This run uses the IHP SG13G2 PDK with a modified .lib file. The gates' delay, capacitance and power values were changed, so the results differ from those of the original IHP SG13G2. The other PDK files (.lef, .gds, wire RC) are unchanged.

--- config.mk ---
export PLATFORM = ihp-sg13g2
export DESIGN_NAME = ft_bus_arbiter
export DESIGN_NICKNAME = d
export VERILOG_FILES = /design/src/rtl/ft_bus_arbiter.sv
export SDC_FILE = /design/constraint.sdc
export NUM_CORES = 1
export LEC_CHECK = 0
export BUFFER_PORTS_ARGS = -buffer_cell sg13g2_buf_2
export CAP_MARGIN = 20
export CORE_UTILIZATION = 45
export CTS_BUF_LIST = sg13g2_buf_4
export CTS_CLUSTER_SIZE = 4
export DETAILED_ROUTE_END_ITERATION = 8
export HOLD_SLACK_MARGIN = 0.02
export LIB_FILES = /design/modified/sg13g2_stdcell_typ_1p20V_25C.lib
export PLACE_DENSITY = 0.95
export REMOVE_ABC_BUFFERS = 1
export SLEW_MARGIN = 20
export SYNTH_ARGS = -nofsm -noshare
export SYNTH_HDL_FRONTEND = slang
export SYNTH_SLANG_ARGS = --single-unit
--- constraint.sdc ---
create_clock -name clk -period 1.25 [get_ports clk]
set_clock_uncertainty 0.05 [all_clocks]
set_input_delay 0.25 -clock clk [delete_from_list [all_inputs] [get_ports clk]]
set_output_delay 0.25 -clock clk [all_outputs]
set_load 0.01 [all_outputs]
--- src/rtl/ft_bus_arbiter.sv ---
// FT600 245-sync FIFO bus arbiter: alternates bounded TX/RX bursts with a turnaround gap.
// Optional FT_ARB_STATS_EN adds free-running TX/RX beat counters on tx_beats/rx_beats.
module ft_bus_arbiter #(
    parameter int unsigned DATA_W    = 16,
    parameter int unsigned BE_W      = 2,
    parameter int unsigned BURST_MAX = 2048,
    parameter int unsigned TURN_CYC  = 1
) (
    input  logic              clk,
    input  logic              rst_n,
    input  logic              rxf_n,
    input  logic              txe_n,
    input  logic [DATA_W-1:0] data_i,
    output logic [DATA_W-1:0] data_o,
    output logic              data_oe,
    input  logic [BE_W-1:0]   be_i,
    output logic [BE_W-1:0]   be_o,
    output logic              oe_n,
    output logic              rd_n,
    output logic              wr_n,
    input  logic              tx_valid,
    input  logic [DATA_W-1:0] tx_data,
    output logic              tx_ready,
    output logic              rx_valid,
    output logic [DATA_W-1:0] rx_data,
    output logic [BE_W-1:0]   rx_be,
    input  logic              rx_ready,
    output logic [2:0]        state_o,
    output logic [31:0]       tx_beats,
    output logic [31:0]       rx_beats
);

    localparam int unsigned CntW  = $clog2(BURST_MAX) + 1;
    localparam int unsigned TurnW = $clog2(TURN_CYC) + 1;
    localparam logic [CntW-1:0]  CntLast  = CntW'(BURST_MAX - 1);
    localparam logic [TurnW-1:0] TurnLast = TurnW'(TURN_CYC - 1);

    typedef enum logic [2:0] {
        StIdle = 3'd0,
        StTx   = 3'd1,
        StRxOe = 3'd2,
        StRx   = 3'd3,
        StTurn = 3'd4
    } state_e;

    state_e            r_state, w_state_d;
    logic [CntW-1:0]   r_cnt, w_cnt_d;
    logic [TurnW-1:0]  r_turn, w_turn_d;
    logic              r_last_tx, w_last_tx_d;
    logic              r_data_oe;
    logic              w_tx_req, w_rx_req, w_tx_beat, w_rx_beat;

    assign w_tx_req  = tx_valid && !txe_n;
    assign w_rx_req  = !rxf_n && rx_ready;
    assign w_tx_beat = (r_state == StTx) && tx_valid && !txe_n;
    assign w_rx_beat = (r_state == StRx) && !rxf_n && rx_ready;

    always_comb begin
        w_state_d   = r_state;
        w_cnt_d     = r_cnt;
        w_turn_d    = r_turn;
        w_last_tx_d = r_last_tx;
        case (r_state)
            StIdle: begin
                // On a tie, go opposite to the previous burst direction.
                if (w_tx_req && (!w_rx_req || !r_last_tx)) begin
                    w_state_d   = StTx;
                    w_cnt_d     = '0;
                    w_last_tx_d = 1'b1;
                end else if (w_rx_req) begin
                    w_state_d   = StRxOe;
                    w_cnt_d     = '0;
                    w_last_tx_d = 1'b0;
                end
            end
            StTx: begin
                if (w_tx_beat) w_cnt_d = r_cnt + 1'b1;
                if (txe_n || !tx_valid || (w_tx_beat && r_cnt == CntLast)) begin
                    w_state_d = StTurn;
                    w_turn_d  = '0;
                end
            end
            StRxOe: w_state_d = StRx;
            StRx: begin
                if (w_rx_beat) w_cnt_d = r_cnt + 1'b1;
                if (rxf_n || !rx_ready || (w_rx_beat && r_cnt == CntLast)) begin
                    w_state_d = StTurn;
                    w_turn_d  = '0;
                end
            end
            StTurn: begin
                if (r_turn == TurnLast) w_state_d = StIdle;
                else                    w_turn_d  = r_turn + 1'b1;
            end
            default: w_state_d = StIdle;
        endcase
    end

    always_ff @(posedge clk or negedge rst_n) begin
        if (!rst_n) begin
            r_state   <= StIdle;
            r_cnt     <= '0;
            r_turn    <= '0;
            r_last_tx <= 1'b0;
            r_data_oe <= 1'b0;
        end else begin
            r_state   <= w_state_d;
            r_cnt     <= w_cnt_d;
            r_turn    <= w_turn_d;
            r_last_tx <= w_last_tx_d;
            r_data_oe <= (w_state_d == StTx);
        end
    end

    // Strobes are decoded from state so an async reset releases them immediately.
    always_comb begin
        oe_n     = 1'b1;
        rd_n     = 1'b1;
        wr_n     = 1'b1;
        tx_ready = 1'b0;
        rx_valid = 1'b0;
        case (r_state)
            StTx: begin
                tx_ready = !txe_n;
                wr_n     = !w_tx_beat;
            end
            StRxOe: oe_n = 1'b0;
            StRx: begin
                oe_n     = 1'b0;
                rd_n     = !rx_ready;
                rx_valid = !rxf_n;
            end
            default: ;
        endcase
    end

    assign data_oe = r_data_oe;
    assign data_o  = tx_data;
    assign be_o    = '1;
    assign rx_data = data_i;
    assign rx_be   = be_i;
    assign state_o = r_state;

`ifdef FT_ARB_STATS_EN
    logic [31:0] r_tx_beats, r_rx_beats;

    always_ff @(posedge clk or negedge rst_n) begin
        if (!rst_n) begin
            r_tx_beats <= '0;
            r_rx_beats <= '0;
        end else begin
            if (w_tx_beat) r_tx_beats <= r_tx_beats + 32'd1;
            if (w_rx_beat) r_rx_beats <= r_rx_beats + 32'd1;
        end
    end

    assign tx_beats = r_tx_beats;
    assign rx_beats = r_rx_beats;
`else
    assign tx_beats = '0;
    assign rx_beats = '0;
`endif

endmodule

--- ihp-sg13g2_excerpts/config.mk ---
# From ihp-sg13g2/config.mk (excerpt)
# The design's config.mk overrides what is set with ?=.
export DONT_USE_CELLS += \
sg13g2_lgcp_1 \
sg13g2_sighold \
sg13g2_slgcp_1 \
sg13g2_dfrbp_2
export MIN_ROUTING_LAYER    ?= Metal2
export MAX_ROUTING_LAYER    ?= Metal5
--- ihp-sg13g2_excerpts/tech.lef ---
# From ihp-sg13g2/lef/sg13g2_tech.lef (excerpt)
LAYER Metal1
  TYPE ROUTING ;
  DIRECTION HORIZONTAL ;
  PITCH 0.42 ;
  WIDTH 0.16 ;
END Metal1
LAYER Metal2
  TYPE ROUTING ;
  DIRECTION VERTICAL ;
  PITCH 0.48 ;
  WIDTH 0.20 ;
END Metal2
LAYER Metal3
  TYPE ROUTING ;
  DIRECTION HORIZONTAL ;
  PITCH 0.42 ;
  WIDTH 0.20 ;
END Metal3
LAYER Metal4
  TYPE ROUTING ;
  DIRECTION VERTICAL ;
  PITCH 0.48 ;
  WIDTH 0.20 ;
END Metal4
LAYER Metal5
  TYPE ROUTING ;
  DIRECTION HORIZONTAL ;
  PITCH 0.42 ;
  WIDTH 0.20 ;
END Metal5
# From ihp-sg13g2/lef/sg13g2_stdcell.lef (excerpt)
SITE CoreSite
  CLASS CORE ;
  SIZE 0.48 BY 3.78 ;
END CoreSite
--- ihp-sg13g2_excerpts/setRC.tcl ---
# From ihp-sg13g2/setRC.tcl (excerpt)
# Resistance in kohm and capacitance in pF, per um of wire. Final timing uses extracted values instead.
set_layer_rc -layer Metal2 -resistance 2.53519E-03 -capacitance 1.69121E-04
set_layer_rc -layer Metal3 -resistance 1.54329E-03 -capacitance 1.82832E-04
set_layer_rc -layer Metal4 -resistance 6.31424E-04 -capacitance 1.66454E-04
set_layer_rc -layer Metal5 -resistance 6.84051E-04 -capacitance 8.57431E-05
set_wire_rc -signal -resistance 2.07259E-03 -capacitance 1.73072E-04
set_wire_rc -clock -resistance 2.48603E-03 -capacitance 1.44812E-04
--- ihp-sg13g2_excerpts/modified/cells.lib ---
/* modified .lib: these are not the original PDK's values */
/* Excerpt of the modified library that the flow read. Cells: for some kinds of gate, the type with
   the most instances after synthesis (run 1). It also covers part of the worst setup path after
   layout (run 1). Delay tables are given for some arcs of that path, cut to the rows and columns
   near its slews and loads. The other tables are samples, cut to their first index points. Other
   cells, attributes and tables are omitted. */
/* /design/modified/sg13g2_stdcell_typ_1p20V_25C.lib (modified) */
library (sg13g2_stdcell_typ_1p20V_25C) {
  delay_model : table_lookup;
  capacitive_load_unit (1,pf);
  leakage_power_unit : "1pW";
  time_unit : "1ns";
  voltage_unit : "1V";
  nom_voltage : 1.2;
  power_lut_template (POWER_7x7ds1) {
    variable_1 : input_transition_time;
    variable_2 : total_output_net_capacitance;
  }
  lu_table_template (TIMING_DELAY_7x7ds1) {
    variable_1 : input_net_transition;
    variable_2 : total_output_net_capacitance;
  }
  power_lut_template (passive_POWER_7x1ds1) {
    variable_1 : input_transition_time;
  }
  cell (sg13g2_a22oi_1) {
    area : 10.8486;
    cell_leakage_power : 179.136;
    pin (Y) {
      direction : "output";
      function : "!((A1*A2)+(B1*B2))";
      timing () {
        related_pin : "A1";
        timing_sense : negative_unate;
        timing_type : combinational;
        cell_rise (TIMING_DELAY_7x7ds1) {
          index_1 ("0.0186, 0.0966");
          index_2 ("0.001, 0.0234, 0.039");
          values ( \
            "0.0329859, 0.113185, 0.168202", \
            "0.0500371, 0.133502, 0.188746" \
          );
        }
      }
    }
    pin (A1) {
      direction : "input";
      capacitance : 0.00288636;
      rise_capacitance : 0.00286493;
      fall_capacitance : 0.00290778;
    }
    pin (A2) {
      direction : "input";
      capacitance : 0.00287899;
      rise_capacitance : 0.00292677;
      fall_capacitance : 0.00283123;
    }
    pin (B1) {
      direction : "input";
      capacitance : 0.00282522;
      rise_capacitance : 0.0029528;
      fall_capacitance : 0.00269765;
    }
    pin (B2) {
      direction : "input";
      capacitance : 0.00280431;
      rise_capacitance : 0.00286327;
      fall_capacitance : 0.00274536;
    }
  }
  cell (sg13g2_and3_1) {
    area : 12.7008;
    cell_leakage_power : 164.261;
    pin (X) {
      direction : "output";
      function : "(A*B*C)";
      timing () {
        related_pin : "A";
        timing_sense : positive_unate;
        timing_type : combinational;
        cell_rise (TIMING_DELAY_7x7ds1) {
          index_1 ("0.0186, 0.0966, 0.174");
          index_2 ("0.001, 0.0234");
          values ( \
            "0.0512432, 0.0943396", \
            "0.069369, 0.112756", \
            "0.0825639, 0.126826" \
          );
        }
      }
    }
    pin (A) {
      direction : "input";
      capacitance : 0.00169893;
      rise_capacitance : 0.00169416;
      fall_capacitance : 0.0017037;
    }
    pin (B) {
      direction : "input";
      capacitance : 0.00168465;
      rise_capacitance : 0.00171288;
      fall_capacitance : 0.00165643;
    }
    pin (C) {
      direction : "input";
      capacitance : 0.00169006;
      rise_capacitance : 0.00172633;
      fall_capacitance : 0.00165379;
    }
  }
  cell (sg13g2_buf_1) {
    area : 7.2576;
    cell_leakage_power : 119.142;
    pin (X) {
      direction : "output";
      function : "A";
      timing () {
        related_pin : "A";
        timing_sense : positive_unate;
        timing_type : combinational;
        cell_rise (TIMING_DELAY_7x7ds1) {
          index_1 ("0.0186, 0.0966, 0.174");
          index_2 ("0.001, 0.0234, 0.039");
          values ( \
            "0.0402577, 0.0934052, 0.128702", \
            "0.0672092, 0.120875, 0.156229", \
            "0.0840683, 0.138331, 0.173618" \
          );
        }
      }
      internal_power () {
        related_pin : "A";
        rise_power (POWER_7x7ds1) {
          index_1 ("0.0186, 0.0966, 0.174");
          index_2 ("0.001, 0.0234");
          values ( \
            "0.00554299, 0.00594069", \
            "0.00527976, 0.00560574", \
            "0.00531661, 0.00555574" \
          );
        }
      }
    }
    pin (A) {
      direction : "input";
      capacitance : 0.00190125;
      rise_capacitance : 0.00192589;
      fall_capacitance : 0.0018766;
    }
  }
  cell (sg13g2_dfrbpq_1) {
    area : 48.9888;
    cell_leakage_power : 536.042;
    pin (Q) {
      direction : "output";
      function : "IQ";
      timing () {
        related_pin : "CLK";
        timing_sense : non_unate;
        timing_type : rising_edge;
        cell_rise (TIMING_DELAY_7x7ds1) {
          index_1 ("0.0186, 0.0966");
          index_2 ("0.0234, 0.039, 0.0648");
          values ( \
            "0.183891, 0.219844, 0.279496", \
            "0.215553, 0.251601, 0.310956" \
          );
        }
      }
    }
    pin (CLK) {
      direction : "input";
      capacitance : 0.00202187;
      rise_capacitance : 0.00216763;
      fall_capacitance : 0.00185181;
      internal_power () {
        rise_power (passive_POWER_7x1ds1) {
          index_1 ("0.0186, 0.0966, 0.174");
          values ( \
            "0.0109363, 0.0105539, 0.01058" \
          );
        }
      }
    }
    pin (D) {
      direction : "input";
      capacitance : 0.00103632;
      rise_capacitance : 0.00102896;
      fall_capacitance : 0.0010437;
    }
    pin (RESET_B) {
      direction : "input";
      capacitance : 0.00371326;
      rise_capacitance : 0.00372051;
      fall_capacitance : 0.00370722;
    }
    ff (IQ,IQN) {
      clear : "RESET_B'";
      clocked_on : "CLK";
      next_state : "D";
    }
  }
  cell (sg13g2_inv_1) {
    area : 5.4432;
    cell_leakage_power : 45.3623;
    pin (Y) {
      direction : "output";
      function : "!(A)";
      timing () {
        related_pin : "A";
        timing_sense : negative_unate;
        timing_type : combinational;
        cell_fall (TIMING_DELAY_7x7ds1) {
          index_1 ("0.0186, 0.0966");
          index_2 ("0.001, 0.0234");
          values ( \
            "0.0214745, 0.0779201", \
            "0.0428589, 0.127278" \
          );
        }
      }
    }
    pin (A) {
      direction : "input";
      capacitance : 0.00246601;
      rise_capacitance : 0.00251051;
      fall_capacitance : 0.00242151;
    }
  }
  cell (sg13g2_mux2_1) {
    area : 18.144;
    cell_leakage_power : 206.925;
    pin (X) {
      direction : "output";
      function : "(!S*A0)+(S*A1)";
      timing () {
        related_pin : "A0";
        timing_sense : positive_unate;
        timing_type : combinational;
        cell_rise (TIMING_DELAY_7x7ds1) {
          index_1 ("0.0186, 0.0966, 0.174");
          index_2 ("0.001, 0.0234, 0.039");
          values ( \
            "0.0513233, 0.0972002, 0.126037", \
            "0.0743939, 0.120487, 0.149386", \
            "0.0900933, 0.136767, 0.165759" \
          );
        }
      }
    }
    pin (A0) {
      direction : "input";
      capacitance : 0.00258591;
      rise_capacitance : 0.0026254;
      fall_capacitance : 0.00254641;
    }
    pin (A1) {
      direction : "input";
      capacitance : 0.00268269;
      rise_capacitance : 0.00272202;
      fall_capacitance : 0.00264336;
    }
    pin (S) {
      direction : "input";
      capacitance : 0.00469679;
      rise_capacitance : 0.00473983;
      fall_capacitance : 0.00465375;
    }
  }
  cell (sg13g2_nand2_1) {
    area : 7.2576;
    cell_leakage_power : 61.7467;
    pin (Y) {
      direction : "output";
      function : "!(A*B)";
      timing () {
        related_pin : "A";
        timing_sense : negative_unate;
        timing_type : combinational;
        cell_rise (TIMING_DELAY_7x7ds1) {
          index_1 ("0.0186, 0.0966, 0.174");
          index_2 ("0.001, 0.0234");
          values ( \
            "0.0168113, 0.0642766", \
            "0.0323421, 0.0958396", \
            "0.0400927, 0.120848" \
          );
        }
      }
    }
    pin (A) {
      direction : "input";
      capacitance : 0.00193357;
      rise_capacitance : 0.00196152;
      fall_capacitance : 0.00190563;
    }
    pin (B) {
      direction : "input";
      capacitance : 0.00199534;
      rise_capacitance : 0.00207434;
      fall_capacitance : 0.00191633;
    }
  }
  cell (sg13g2_nor3_1) {
    area : 9.072;
    cell_leakage_power : 134.069;
    pin (Y) {
      direction : "output";
      function : "!(A+B+C)";
      timing () {
        related_pin : "A";
        timing_sense : negative_unate;
        timing_type : combinational;
        cell_rise (TIMING_DELAY_7x7ds1) {
          index_1 ("0.0186, 0.0966");
          index_2 ("0.001, 0.0234");
          values ( \
            "0.055272, 0.198433", \
            "0.0736848, 0.218148" \
          );
        }
      }
    }
    pin (A) {
      direction : "input";
      capacitance : 0.00210769;
      rise_capacitance : 0.00207909;
      fall_capacitance : 0.00213627;
    }
    pin (B) {
      direction : "input";
      capacitance : 0.00211558;
      rise_capacitance : 0.00210885;
      fall_capacitance : 0.00212232;
    }
    pin (C) {
      direction : "input";
      capacitance : 0.00202913;
      rise_capacitance : 0.00208333;
      fall_capacitance : 0.00197494;
    }
  }
  cell (sg13g2_o21ai_1) {
    area : 9.072;
    cell_leakage_power : 146.902;
    pin (Y) {
      direction : "output";
      function : "!((A1+A2)*B1)";
      timing () {
        related_pin : "A1";
        timing_sense : negative_unate;
        timing_type : combinational;
        cell_rise (TIMING_DELAY_7x7ds1) {
          index_1 ("0.0186, 0.0966");
          index_2 ("0.001, 0.0234, 0.039");
          values ( \
            "0.0675099, 0.225863, 0.334294", \
            "0.0963018, 0.258592, 0.367309" \
          );
        }
      }
      internal_power () {
        related_pin : "B1";
        rise_power (POWER_7x7ds1) {
          index_1 ("0.0186, 0.0966, 0.174");
          index_2 ("0.001, 0.0234, 0.039");
          values ( \
            "0.00162257, 0.00211461, 0.00210731", \
            "0.00147563, 0.00188848, 0.00192582", \
            "0.00161769, 0.00174989, 0.00188053" \
          );
        }
      }
    }
    pin (A1) {
      direction : "input";
      capacitance : 0.0032704;
      rise_capacitance : 0.00336025;
      fall_capacitance : 0.00318055;
    }
    pin (A2) {
      direction : "input";
      capacitance : 0.00324038;
      rise_capacitance : 0.00342171;
      fall_capacitance : 0.00305905;
    }
    pin (B1) {
      direction : "input";
      capacitance : 0.00311334;
      rise_capacitance : 0.00320063;
      fall_capacitance : 0.00302605;
    }
  }
  cell (sg13g2_or4_1) {
    area : 14.5152;
    cell_leakage_power : 127.832;
    pin (X) {
      direction : "output";
      function : "(A+B+C+D)";
      timing () {
        related_pin : "A";
        timing_sense : positive_unate;
        timing_type : combinational;
        cell_rise (TIMING_DELAY_7x7ds1) {
          index_1 ("0.0186, 0.0966");
          index_2 ("0.001, 0.0234");
          values ( \
            "0.044583, 0.0905461", \
            "0.0730158, 0.118878" \
          );
        }
      }
    }
    pin (A) {
      direction : "input";
      capacitance : 0.00170798;
      rise_capacitance : 0.00171667;
      fall_capacitance : 0.00169929;
    }
    pin (B) {
      direction : "input";
      capacitance : 0.00164812;
      rise_capacitance : 0.00167129;
      fall_capacitance : 0.00162496;
    }
    pin (C) {
      direction : "input";
      capacitance : 0.0016265;
      rise_capacitance : 0.00166014;
      fall_capacitance : 0.00159286;
    }
    pin (D) {
      direction : "input";
      capacitance : 0.00157231;
      rise_capacitance : 0.00164114;
      fall_capacitance : 0.00150349;
    }
  }
  cell (sg13g2_tiehi) {
    area : 7.2576;
    cell_leakage_power : 44.1302;
    pin (L_HI) {
      direction : "output";
      function : "1";
    }
  }
  cell (sg13g2_xnor2_1) {
    area : 14.5152;
    cell_leakage_power : 233.72;
    pin (Y) {
      direction : "output";
      function : "!(A^B)";
      timing () {
        related_pin : "A";
        timing_sense : non_unate;
        timing_type : combinational;
        cell_rise (TIMING_DELAY_7x7ds1) {
          index_1 ("0.0186, 0.0966");
          index_2 ("0.001, 0.0234, 0.039");
          values ( \
            "0.0315497, 0.108121, 0.160281", \
            "0.0475239, 0.126778, 0.17915" \
          );
        }
      }
    }
    pin (A) {
      direction : "input";
      capacitance : 0.00517205;
      rise_capacitance : 0.00520258;
      fall_capacitance : 0.00514151;
    }
    pin (B) {
      direction : "input";
      capacitance : 0.00468125;
      rise_capacitance : 0.00470084;
      fall_capacitance : 0.00466165;
    }
  }
}
# results with the modified .lib
* Use of the excerpt's cells after synthesis (run 1)
** Cells by type
- buf_1 :: number 101, total area 733.0 µm²
- dfrbpq_1 :: number 17, total area 832.8 µm²
- o21ai_1 :: number 11, total area 99.8 µm²
- inv_1 :: number 10, total area 54.4 µm²
- nand2_1 :: number 9, total area 65.3 µm²
- a22oi_1 :: number 8, total area 86.8 µm²
- nor3_1 :: number 7, total area 63.5 µm²
- or4_1 :: number 5, total area 72.6 µm²
- and3_1 :: number 3, total area 38.1 µm²
- mux2_1 :: number 1, total area 18.1 µm²
- xnor2_1 :: number 1, total area 14.5 µm²
- tiehi :: number 1, total area 7.3 µm²
- types not in the excerpt (20) :: number 58, total area 658.6 µm²
- total :: number 232, total area 2744.9 µm²

* Cell delays on the worst setup path of the routed design (run 1)
With extracted wires. A load is pins plus wire; the timer also models wire resistance, so a delay can differ from the table's value at that load.
** Launch
- Kind :: reg2out
- Clock arrival at the launching flip-flop :: 0.1417 ns
** Arc by arc
- dfrbpq_1 :: pins CLK -> Q, edge in and out rise -> rise, input wire delay 0.0000 ns, slew at the input 0.0301 ns, load 0.0241 pF, arc delay 0.1899 ns
- buf_1 :: pins A -> X, edge in and out rise -> rise, input wire delay 0.0003 ns, slew at the input 0.0861 ns, load 0.0196 pF, arc delay 0.1082 ns
- inv_1 :: pins A -> Y, edge in and out rise -> fall, input wire delay 0.0001 ns, slew at the input 0.0713 ns, load 0.0129 pF, arc delay 0.0759 ns
- nor3_1 :: pins A -> Y, edge in and out fall -> rise, input wire delay 0.0002 ns, slew at the input 0.0595 ns, load 0.0040 pF, arc delay 0.0840 ns
- buf_2 :: pins A -> X, edge in and out rise -> rise, input wire delay 0.0000 ns, slew at the input 0.0659 ns, load 0.0135 pF, arc delay 0.0794 ns
** End of the path
- Arrival :: 0.6798 ns
- Required time :: 0.9500 ns
- Slack :: 0.2702 ns

# results with the modified .lib
==> flow_summary.toml, run 1 <==
[status]
status = "complete, no violations"

[worst_setup_path]
cp-start-kind = "register"
critPathCaptureType = "primary output"
critPathBufInv = 3
crit_arrival_ns = 0.68
critPathKind = "register to primary output"
critPathMaxFanout = 6
cp_cell_sequence = "buf_1 -> inv_1 -> nor3_1 -> buf_2"
crit_required_ns = 0.95
slowest_delay_ns = 0.19
slowest_stage = "dfrbpq_1"
critPathTopFamily = "buffers and inverters"

[route]
wl_per_cell_um = 28.9
via_per_inst = 5.54
drt_wl_total_mm = 6.22
num_vias = 1192
detail-route-antenna-nets = 0
drt_iter0_drc = 96
wl_metal2_mm = 2.63
dr.pass1.iters = 4
drcViolationCount = 0
route.metal4.wl_um = 161
route.metal3.wl_mm = 3.13

[grt]
grt_pass1_wl_mm = 8.59
antenna_found_initial = 0
grt-busiest-layer = "Metal2"
grt_max_degree = 9
gr-usage-metal3 = 0.120
grt.metal2_usage = 0.128
track_usage = 0.0652
grt_pass1_vias = 1230
use_metal4 = 0
gr-total-overflow = 0

[clocking]
cts_tree = "built"
path_clk_slew_ns = 0.03
cts_buffers = 5
clockBufferDepth = 2
insertion_delay_ns = 0.14
cts.sinks = 17
post_cts_resized = 0
cts_setup_buffers = 0
cts_root_buf = "buf_4"
postCtsHoldBufs = 0
htreeDepth = 2

[die]
fp.dieH_um = 113
io_pins = 149
row_count = 20
die_w_um = 113
tap_cells = 0
initial_core_util = 0.467
coreArea_mm2 = 0.00588
dieArea_mm2 = 0.0128

[final_layout]
drive_above_1_share = 0.112
syn_to_final_growth_pct = -4.96
final_nets = 254
antenna_cells = 0
fill_cells = 371

[synthesis]
yosys_warnings = 1
synth_top_area_share = 0.303
ys_ff_latch = 17
yosysTopAreaCell = "dfrbpq_1"
synth-seq-area-share = 0.303
synthCells = 232
postSynthAreaPerCell_um2 = 11.8
synthTopCellsByArea = "dfrbpq_1 30%, buf_1 27%, o21ai_1 3.6%"
ys_types = 32
synth_area_mm2 = 0.00275

[pwr]
switching_share = 0.283
power_frac_clock = 0.153
power_density_mw_per_mm2 = 657
seqPwrFrac = 0.549
leakage_nw = 169
power.switching_mw = 0.485
totalPowerFinal_mw = 1.71
comb_power_share = 0.298
p_int_mw = 1.23
vdd_drop_max_uv = 5180

[job]
drv_cap = 0

[timing]
worstMarginPinSlew_ns = 0.188
post-route-min-period_ns = 0.980
fmax_mhz = 1020
hold_slack_ns = 0.198
setup_viol = 0
setup_slack_ns = 0.270
fin_tns_setup_ns = 0
hold_viol_final = 0
drv_fanout = 0
period_share = 0.784
rsz0062_at_grt = "false"
relSlewSlack = 0.925
final_max_slew_viol_count = 0

[placement]
hpwl_mm = 5.26
place_ws_ns = 0.349
port_buffers = 14
gp_congestion = 0.575

[min_path]
hp-class = "input pin to asynchronous set/reset pin"
-- final timing paths --
check	from	depth (start not counted)	to	slack, ns
min in group clk	r_cnt[5]	1	r_cnt[5]	0.20
max reg2reg	state_o[1]	5	r_cnt[8]	0.38
max	state_o[0]	4	rx_valid	0.27
max in group asynchronous	rst_n	2	r_cnt[4]	0.76
min reg2reg	r_cnt[5]	1	r_cnt[5]	0.20
min	rst_n	1	data_oe	0.20
-- cells in the mapped netlist (all sizes together) --
cell type  instances
a21o               7
a21oi              2
a22oi              8
and2               1
and3               3
and4               2
buf              111
dfrbpq            17
inv               10
mux2               1
nand2              9
nand2b             4
nand3              4
nand4              6
nor2               4
nor2b              3
nor3               8
nor4               6
o21ai             11
or2                3
or3                4
or4                5
tiehi              1
tielo              1
xnor2              1
-- placed cells by master, fill, tap and decap left out, types with 2 or more instances in the layout --
cell type and instances:
nor2b_1 3, or4_1 5, buf_2 14, inv_1 13, buf_1 8, nand2_1 9, a21oi_1 2, or3_2 2
nor2_1 4, tielo 64, and4_1 2, a22oi_1 8, nand4_1 6, nor4_1 6, nand2b_1 3, and3_1 3
or3_1 2, nand3_1 4, buf_4 5, o21ai_1 11, dfrbpq_1 17, a21o_1 7, nor3_1 7, tiehi 2
or2_1 2
-- through the flow --
step            util  std cells  instance area, µm²
2_1_floorplan      -        185                2340
5_1_grt        0.444        215                2610
6_report       0.444        215                2610
3_3_place_gp   0.429        207                2520
3_5_place_dp   0.429        207                2520
4_1_cts        0.444        215                2610
-- cells by family after synthesis --
group | share of synthesized area
muxes | 0.00661
and+or+nand+nor | 0.234
buffers and inverters | 0.338
DFF | 0.303
other | 0.00529
AOI/OAI and AO/OA | 0.107
xor gates and xnor gates | 0.00529
-- power groups by stage --
stage / Sequential [mW] / Combinational, mW / Clock, mW
after CTS: 0.940 / 0.496 / 0.269
after detailed placement: 0.947 / 0.492 / 0
after global placement: 0.942 / 0.483 / 0
final: 0.941 / 0.510 / 0.263
after floorplan: 0.950 / 0.301 / 0
after global routing: 0.952 / 0.573 / 0.293
-- per-layer routing --
| metal | up-vias | part of all wire |
|---|---|---|
| Metal5 | - | 0.047 |
| Metal4 | 8 | 0.026 |
| Metal3 | 37 | 0.50 |
| Metal2 | 563 | 0.42 |
| Metal1 | 584 | - |
-- state kept, by name, summed over array words and instances (netlist names) --
signal     count
r_cnt         12
state_o        3
r_last_tx      1
data_oe        1
-- cell type report --
type | instances | area [µm²] | share of cell area
Timing Repair Buffer | 22 | 185 | 0.0709
Tie cell | 66 | 479 | 0.184
Multi-Input combinational cell | 92 | 969 | 0.371
Inverter | 10 | 54.4 | 0.0209
Sequential cell | 17 | 833 | 0.319
Clock buffer | 5 | 72.6 | 0.0278
Clock inverter | 3 | 16.3 | 0.00626
No activity file was read; power rests on OpenSTA's default activity.
==> run 2: changes to the inputs <==
--- a/config.mk
+++ b/config.mk
@@ -5,15 +5,16 @@
 export SDC_FILE = /design/constraint.sdc
 export NUM_CORES = 1
 export LEC_CHECK = 0
+export ABC_AREA = 1
 export BUFFER_PORTS_ARGS = -buffer_cell sg13g2_buf_2
 export CAP_MARGIN = 20
-export CORE_UTILIZATION = 45
+export CORE_UTILIZATION = 39
 export CTS_BUF_LIST = sg13g2_buf_4
 export CTS_CLUSTER_SIZE = 4
 export DETAILED_ROUTE_END_ITERATION = 8
 export HOLD_SLACK_MARGIN = 0.02
 export LIB_FILES = /design/modified/sg13g2_stdcell_typ_1p20V_25C.lib
-export PLACE_DENSITY = 0.95
+export PLACE_DENSITY = 0.93
 export REMOVE_ABC_BUFFERS = 1
 export SLEW_MARGIN = 20
 export SYNTH_ARGS = -nofsm -noshare
==> constraint.sdc (replaced) <==
create_clock -name clk -period 1 [get_ports clk]
set_clock_uncertainty 0.05 [all_clocks]
set_input_delay 0.2 -clock clk [delete_from_list [all_inputs] [get_ports clk]]
set_output_delay 0.2 -clock clk [all_outputs]
set_load 0.01 [all_outputs]
# results with the modified .lib
==> run 2 against run 1 <==
Compared with the run above:
- combinational power up 13%
- largest cell class is now registers
- hold slack worse by 0.042 ns
- global-route usage down 0.79 points
- first-iteration DRC count down 32%
- setup slack worse by 0.19 ns
- total power up 20%
- clock-buffer cell count unchanged
- final area down 9.9%
- die area about the same
==> flow_summary.toml, run 2 <==
[die]
initial_core_util = 0.405
fp.dieH_um = 113
tap_cells = 0
coreArea_mm2 = 0.00588
io_pins = 149
die_w_um = 113
dieArea_mm2 = 0.0128
row_count = 20

[status]
status = "complete, no violations"

[synthesis]
synth.most_common_cell = "buf_1"
synth_top_area_share = 0.350
synth_area_mm2 = 0.00238
synth-seq-area-share = 0.350
yosysTopAreaCell = "dfrbpq_1"
postSynthAreaPerCell_um2 = 11.0
synthTopCellsByArea = "dfrbpq_1 35%, buf_1 30%, a21oi_1 6.1%"
synth_commonest_cells = "100 x buf_1, 21 x inv_1, 17 x dfrbpq_1"
synthCells = 217
yosys_warnings = 1
ys.flop_type = "dfrbpq_1"
ys_types = 22
ys_ff_latch = 17

[worst_setup_path]
cp-start-kind = "register"
critPathCaptureType = "primary output"
critPathKind = "register to primary output"
crit_required_ns = 0.75
crit_arrival_ns = 0.67
critPathMaxFanout = 6

[route]
detail-route-antenna-nets = 0
drcViolationCount = 0
wl_per_cell_um = 26.6
dr.pass1.iters = 4
via_per_inst = 4.63
drt_iter0_drc = 65
drt_wl_total_mm = 5.45
num_vias = 949

[timing]
worstMarginPinSlew_ns = 0.151
setup_slack_ns = 0.0845
fin_tns_setup_ns = 0
hold_viol_final = 0
post-route-min-period_ns = 0.916
rsz0062_at_grt = "false"
drv_fanout = 0
relSlewSlack = 0.940
setup_viol = 0
fmax_mhz = 1090
period_share = 0.916
final_max_slew_viol_count = 0

[final_layout]
layout_common_cells = "64 x tielo, 24 x inv_1, 16 x a21oi_1, 16 x dfrbpq_1, 14 x buf_2"
final_nets = 244
syn_to_final_growth_pct = -1.30
final_area_mm2 = 0.00235
top_register = "r_cnt"
antenna_cells = 0
drive_above_1_share = 0.166
fin_cells = 205
final_common_cell = "tielo"
largest_reg_flops = 12

[placement]
port_buffers = 14
hpwl_mm = 4.78
place_ws_ns = 0.0936
dp_cells = 197
post_dp_cell_area_mm2 = 0.00226
gp_congestion = 0.510

[pwr]
power.switching_mw = 0.570
leakage_nw = 178
power_density_mw_per_mm2 = 878
totalPowerFinal_mw = 2.06
comb_power_share = 0.279
p_int_mw = 1.49
vdd_drop_max_uv = 4060
power_frac_clock = 0.156
switching_share = 0.276
seqPwrFrac = 0.565

[clocking]
path_clk_slew_ns = 0.03
insertion_delay_ns = 0.14
cts.sinks = 17
cts_buffers = 5
cts_tree = "built"
cts_root_buf = "buf_4"
htreeDepth = 2
clockBufferDepth = 2
postCtsHoldBufs = 0

[grt]
grt_pass1_wl_mm = 7.47
grt_max_degree = 9
antenna_found_initial = 0
track_usage = 0.0573
gr-total-overflow = 0
grt_pass1_vias = 1012

[job]
drv_cap = 0

[min_path]
hp-class = "input pin to asynchronous set/reset pin"
-- run 2: cell type report --
| class | instances | area [µm²] |
|---|---|---|
| fillers | 378 | 3530 |
| flip-flops and latches | 17 | 835 |
| repair buffers | 17 | 149 |
| clock inverters | 3 | 16.3 |
| inverters | 24 | 140 |
| clock buffers | 5 | 72.6 |
| tie cells | 66 | 479 |
| multi-input cells | 73 | 659 |
-- run 2: kinds of logic after synthesis --
kind of cell,synth area share
and+or+nand+nor,0.195
other,0.00610
DFF,0.350
AOI/OAI and AO/OA,0.0816
buffers and inverters,0.367
-- run 2: repair_timing --
action,CTS,global route
setup buffers,0,0
endpoints found under the setup margin,0,1
resized for setup,0,1
-- run 2: path summary, 6_finish.rpt --
check                           start        end  slack [ns]  cells after the start
max in group asynchronous       rst_n   r_cnt[8]        0.55                      2
max reg2reg                  r_cnt[2]  r_cnt[11]        0.12                     11
min                             rst_n   r_cnt[1]        0.16                      1
min in group clk             r_cnt[8]   r_cnt[8]        0.16                      2
max                        state_o[0]       wr_n        0.08                      5
min reg2reg                  r_cnt[8]   r_cnt[8]        0.16                      2
-- run 2: layer usage --
| metal | wire (µm) | track usage |
|---|---|---|
| Metal2 | 2550 | 0.117 |
| Metal3 | 2490 | 0.0986 |
| Metal4 | 91 | 0 |
| Metal5 | 325 | 0.0131 |
-- run 2: critical path, stage by stage, from the launching register on --
cell	delay [ns]
dfrbpq_2	0.17
nor2b_1	0.10
nand2_1	0.07
nor2_1	0.07
inv_1	0.04
buf_2	0.07
-- run 2: metrics by stage --
step | utilization | hold WS, ns
6_report | 0.400 | 0.156
4_1_cts | 0.399 | 0.152
3_3_place_gp | 0.384 | 0.155
3_5_place_dp | 0.384 | 0.158
2_1_floorplan | - | 0.147
5_1_grt | 0.400 | 0.144
-- run 2: power groups by stage --
stage               registers, mW  clock network [mW]  logic, mW
finish                       1.17               0.322      0.575
global route                 1.18               0.361      0.655
CTS                          1.16               0.332      0.561
detailed placement           1.17                   0      0.557
global placement             1.17                   0      0.548
floorplan                    1.17                   0      0.367
==> run 3: changes to the inputs <==
--- a/config.mk
+++ b/config.mk
@@ -8,13 +8,15 @@
 export ABC_AREA = 1
 export BUFFER_PORTS_ARGS = -buffer_cell sg13g2_buf_2
 export CAP_MARGIN = 20
-export CORE_UTILIZATION = 39
+export CELL_PAD_IN_SITES_DETAIL_PLACEMENT = 1
+export CELL_PAD_IN_SITES_GLOBAL_PLACEMENT = 1
+export CORE_UTILIZATION = 25
 export CTS_BUF_LIST = sg13g2_buf_4
-export CTS_CLUSTER_SIZE = 4
+export CTS_CLUSTER_SIZE = 7
 export DETAILED_ROUTE_END_ITERATION = 8
 export HOLD_SLACK_MARGIN = 0.02
 export LIB_FILES = /design/modified/sg13g2_stdcell_typ_1p20V_25C.lib
-export PLACE_DENSITY = 0.93
+export PLACE_DENSITY = 0.92
 export REMOVE_ABC_BUFFERS = 1
 export SLEW_MARGIN = 20
 export SYNTH_ARGS = -nofsm -noshare
# results with the modified .lib
==> run 3 against run 2 <==
Compared with the run above:
- non-clock buffer count grew 1
- die area grew 37%
- clock-buffer cell count is the same
- combinational power grew 8.5%
- hold slack gained 0.010 ns
- sequential share of layout area shrank 0.27 points
- clock power grew 6.2%
==> flow_summary.toml, run 3 (same netlist as run 2, synthesis figures left out) <==
[pwr]
leakage_nw = 314
vdd_drop_max_uv = 3670
power_density_mw_per_mm2 = 901
p_int_mw = 1.50
switching_share = 0.297
seqPwrFrac = 0.546
comb_power_share = 0.293
power_frac_clock = 0.161
power.switching_mw = 0.632

[status]
status = "complete, no violations"

[clocking]
cts.sinks = 17
cts_tree = "built"
insertion_delay_ns = 0.15
cts_buffers = 5
clockBufferDepth = 2
post_cts_resized = 0
postCtsHoldBufs = 0
path_clk_slew_ns = 0.03
cts_setup_buffers = 0
htreeDepth = 2
cts_root_buf = "buf_4"

[route]
wl_per_cell_um = 29.5
detail-route-antenna-nets = 0
num_vias = 979
drt_wl_total_mm = 6.08
drt_iter0_drc = 44
dr.pass1.iters = 4
via_per_inst = 4.75
drcViolationCount = 0

[die]
io_pins = 149
dieArea_mm2 = 0.0176
tap_cells = 0
coreArea_mm2 = 0.00916
fp.dieH_um = 133
row_count = 25
die_w_um = 133
initial_core_util = 0.260

[grt]
gr-total-overflow = 0
grt_pass1_vias = 1122
track_usage = 0.0468
grt_max_degree = 9
grt_pass1_wl_mm = 8.53
antenna_found_initial = 0

[worst_setup_path]
critPathCaptureType = "primary output"
critPathTopFamily = "simple AND/OR/NAND/NOR gates"
cp-start-kind = "register"
r2r_cells = 7
slowest_stage = "dfrbpq_1"
critPathKind = "register to primary output"
slowest_delay_ns = 0.19
worstSetupPathDepth = 5
critPathMaxFanout = 6
crit_arrival_ns = 0.65
critPathBufInv = 2
cp_cell_sequence = "nor2b_2 -> nand2_2 -> nor2_1 -> inv_1 -> buf_2"
crit_required_ns = 0.75

[final_layout]
final_nets = 245
drive_above_1_share = 0.170
syn_to_final_growth_pct = -0.762
layout_common_cells = "64 x tielo, 24 x inv_1, 17 x dfrbpq_1"
final_common_cell = "tielo"
antenna_cells = 0
finish.utilization = 0.258
top_register = "r_cnt"
largest_reg_flops = 12

[timing]
worstMarginPinSlew_ns = 0.149
hold_viol_final = 0
relSlewSlack = 0.941
rsz0062_at_grt = "false"
fin_tns_setup_ns = 0
drv_fanout = 0
post-route-min-period_ns = 0.904
period_share = 0.904
final_max_slew_viol_count = 0
fmax_mhz = 1110
hold_slack_ns = 0.166
setup_viol = 0

[placement]
gp_congestion = 0.507
hpwl_mm = 5.23
port_buffers = 14

[min_path]
hp-class = "register to register"
hold_depth = 2

[job]
drv_cap = 0
run 3: worst register-to-register path: stages, from the launching register on:
cell and delay [ns]:
dfrbpq_1 0.18, nor3_1 0.12, nand2_1 0.08, nand3_1 0.04, nand2_2 0.09, nor2_2 0.10, nand3_1 0.08, o21ai_1 0.06
run 3: final cells by class:
| class | instances | area [µm²] |
|---|---|---|
| Fill cell | 738 | 6800 |
| Sequential cell | 17 | 833 |
| Multi-Input combinational cell | 73 | 666 |
| Tie cell | 66 | 479 |
| Timing Repair Buffer | 18 | 156 |
| Inverter | 24 | 140 |
| Clock buffer | 5 | 72.6 |
| Clock inverter | 3 | 16.3 |
run 3: final timing paths:
check	start	endpoint	slack, ns
min	r_cnt[8]	r_cnt[8]	0.17
max	state_o[0]	wr_n	0.1
min reg2reg	r_cnt[8]	r_cnt[8]	0.17
min in group asynchronous	rst_n	data_oe	0.19
max in group asynchronous	rst_n	r_cnt[3]	0.54
max reg2reg	state_o[0]	r_cnt[3]	0.11
run 3: power by group through the flow:
stage | registers, mW | clock network, mW | logic [mW]
final | 1.16 | 0.342 | 0.624
after global routing | 1.17 | 0.383 | 0.721
after CTS | 1.16 | 0.347 | 0.610
after detailed placement | 1.17 | 0 | 0.608
after global placement | 1.17 | 0 | 0.570
after floorplan | 1.17 | 0 | 0.367
run 3: per-layer routing:
metal   part of all wire  vias up  wire (µm)  GRT usage
Metal4            0.0049       18         30          0
Metal3              0.39       28       2400     0.0678
Metal5             0.089        -        538     0.0154
Metal2              0.51      444       3110      0.107
Metal1                 -      489          -          -
run 3: through the flow:
step           std cells  power (mW)  setup slack [ns]  area, µm²
2_1_floorplan        180        1.54             0.199       2110
3_3_place_gp         198        1.74            0.0645       2270
3_5_place_dp         198        1.78            0.0240       2270
4_1_cts              206        2.12            0.0365       2360
5_1_grt              206        2.28           0.00176       2360
6_report             206        2.13            0.0964       2360
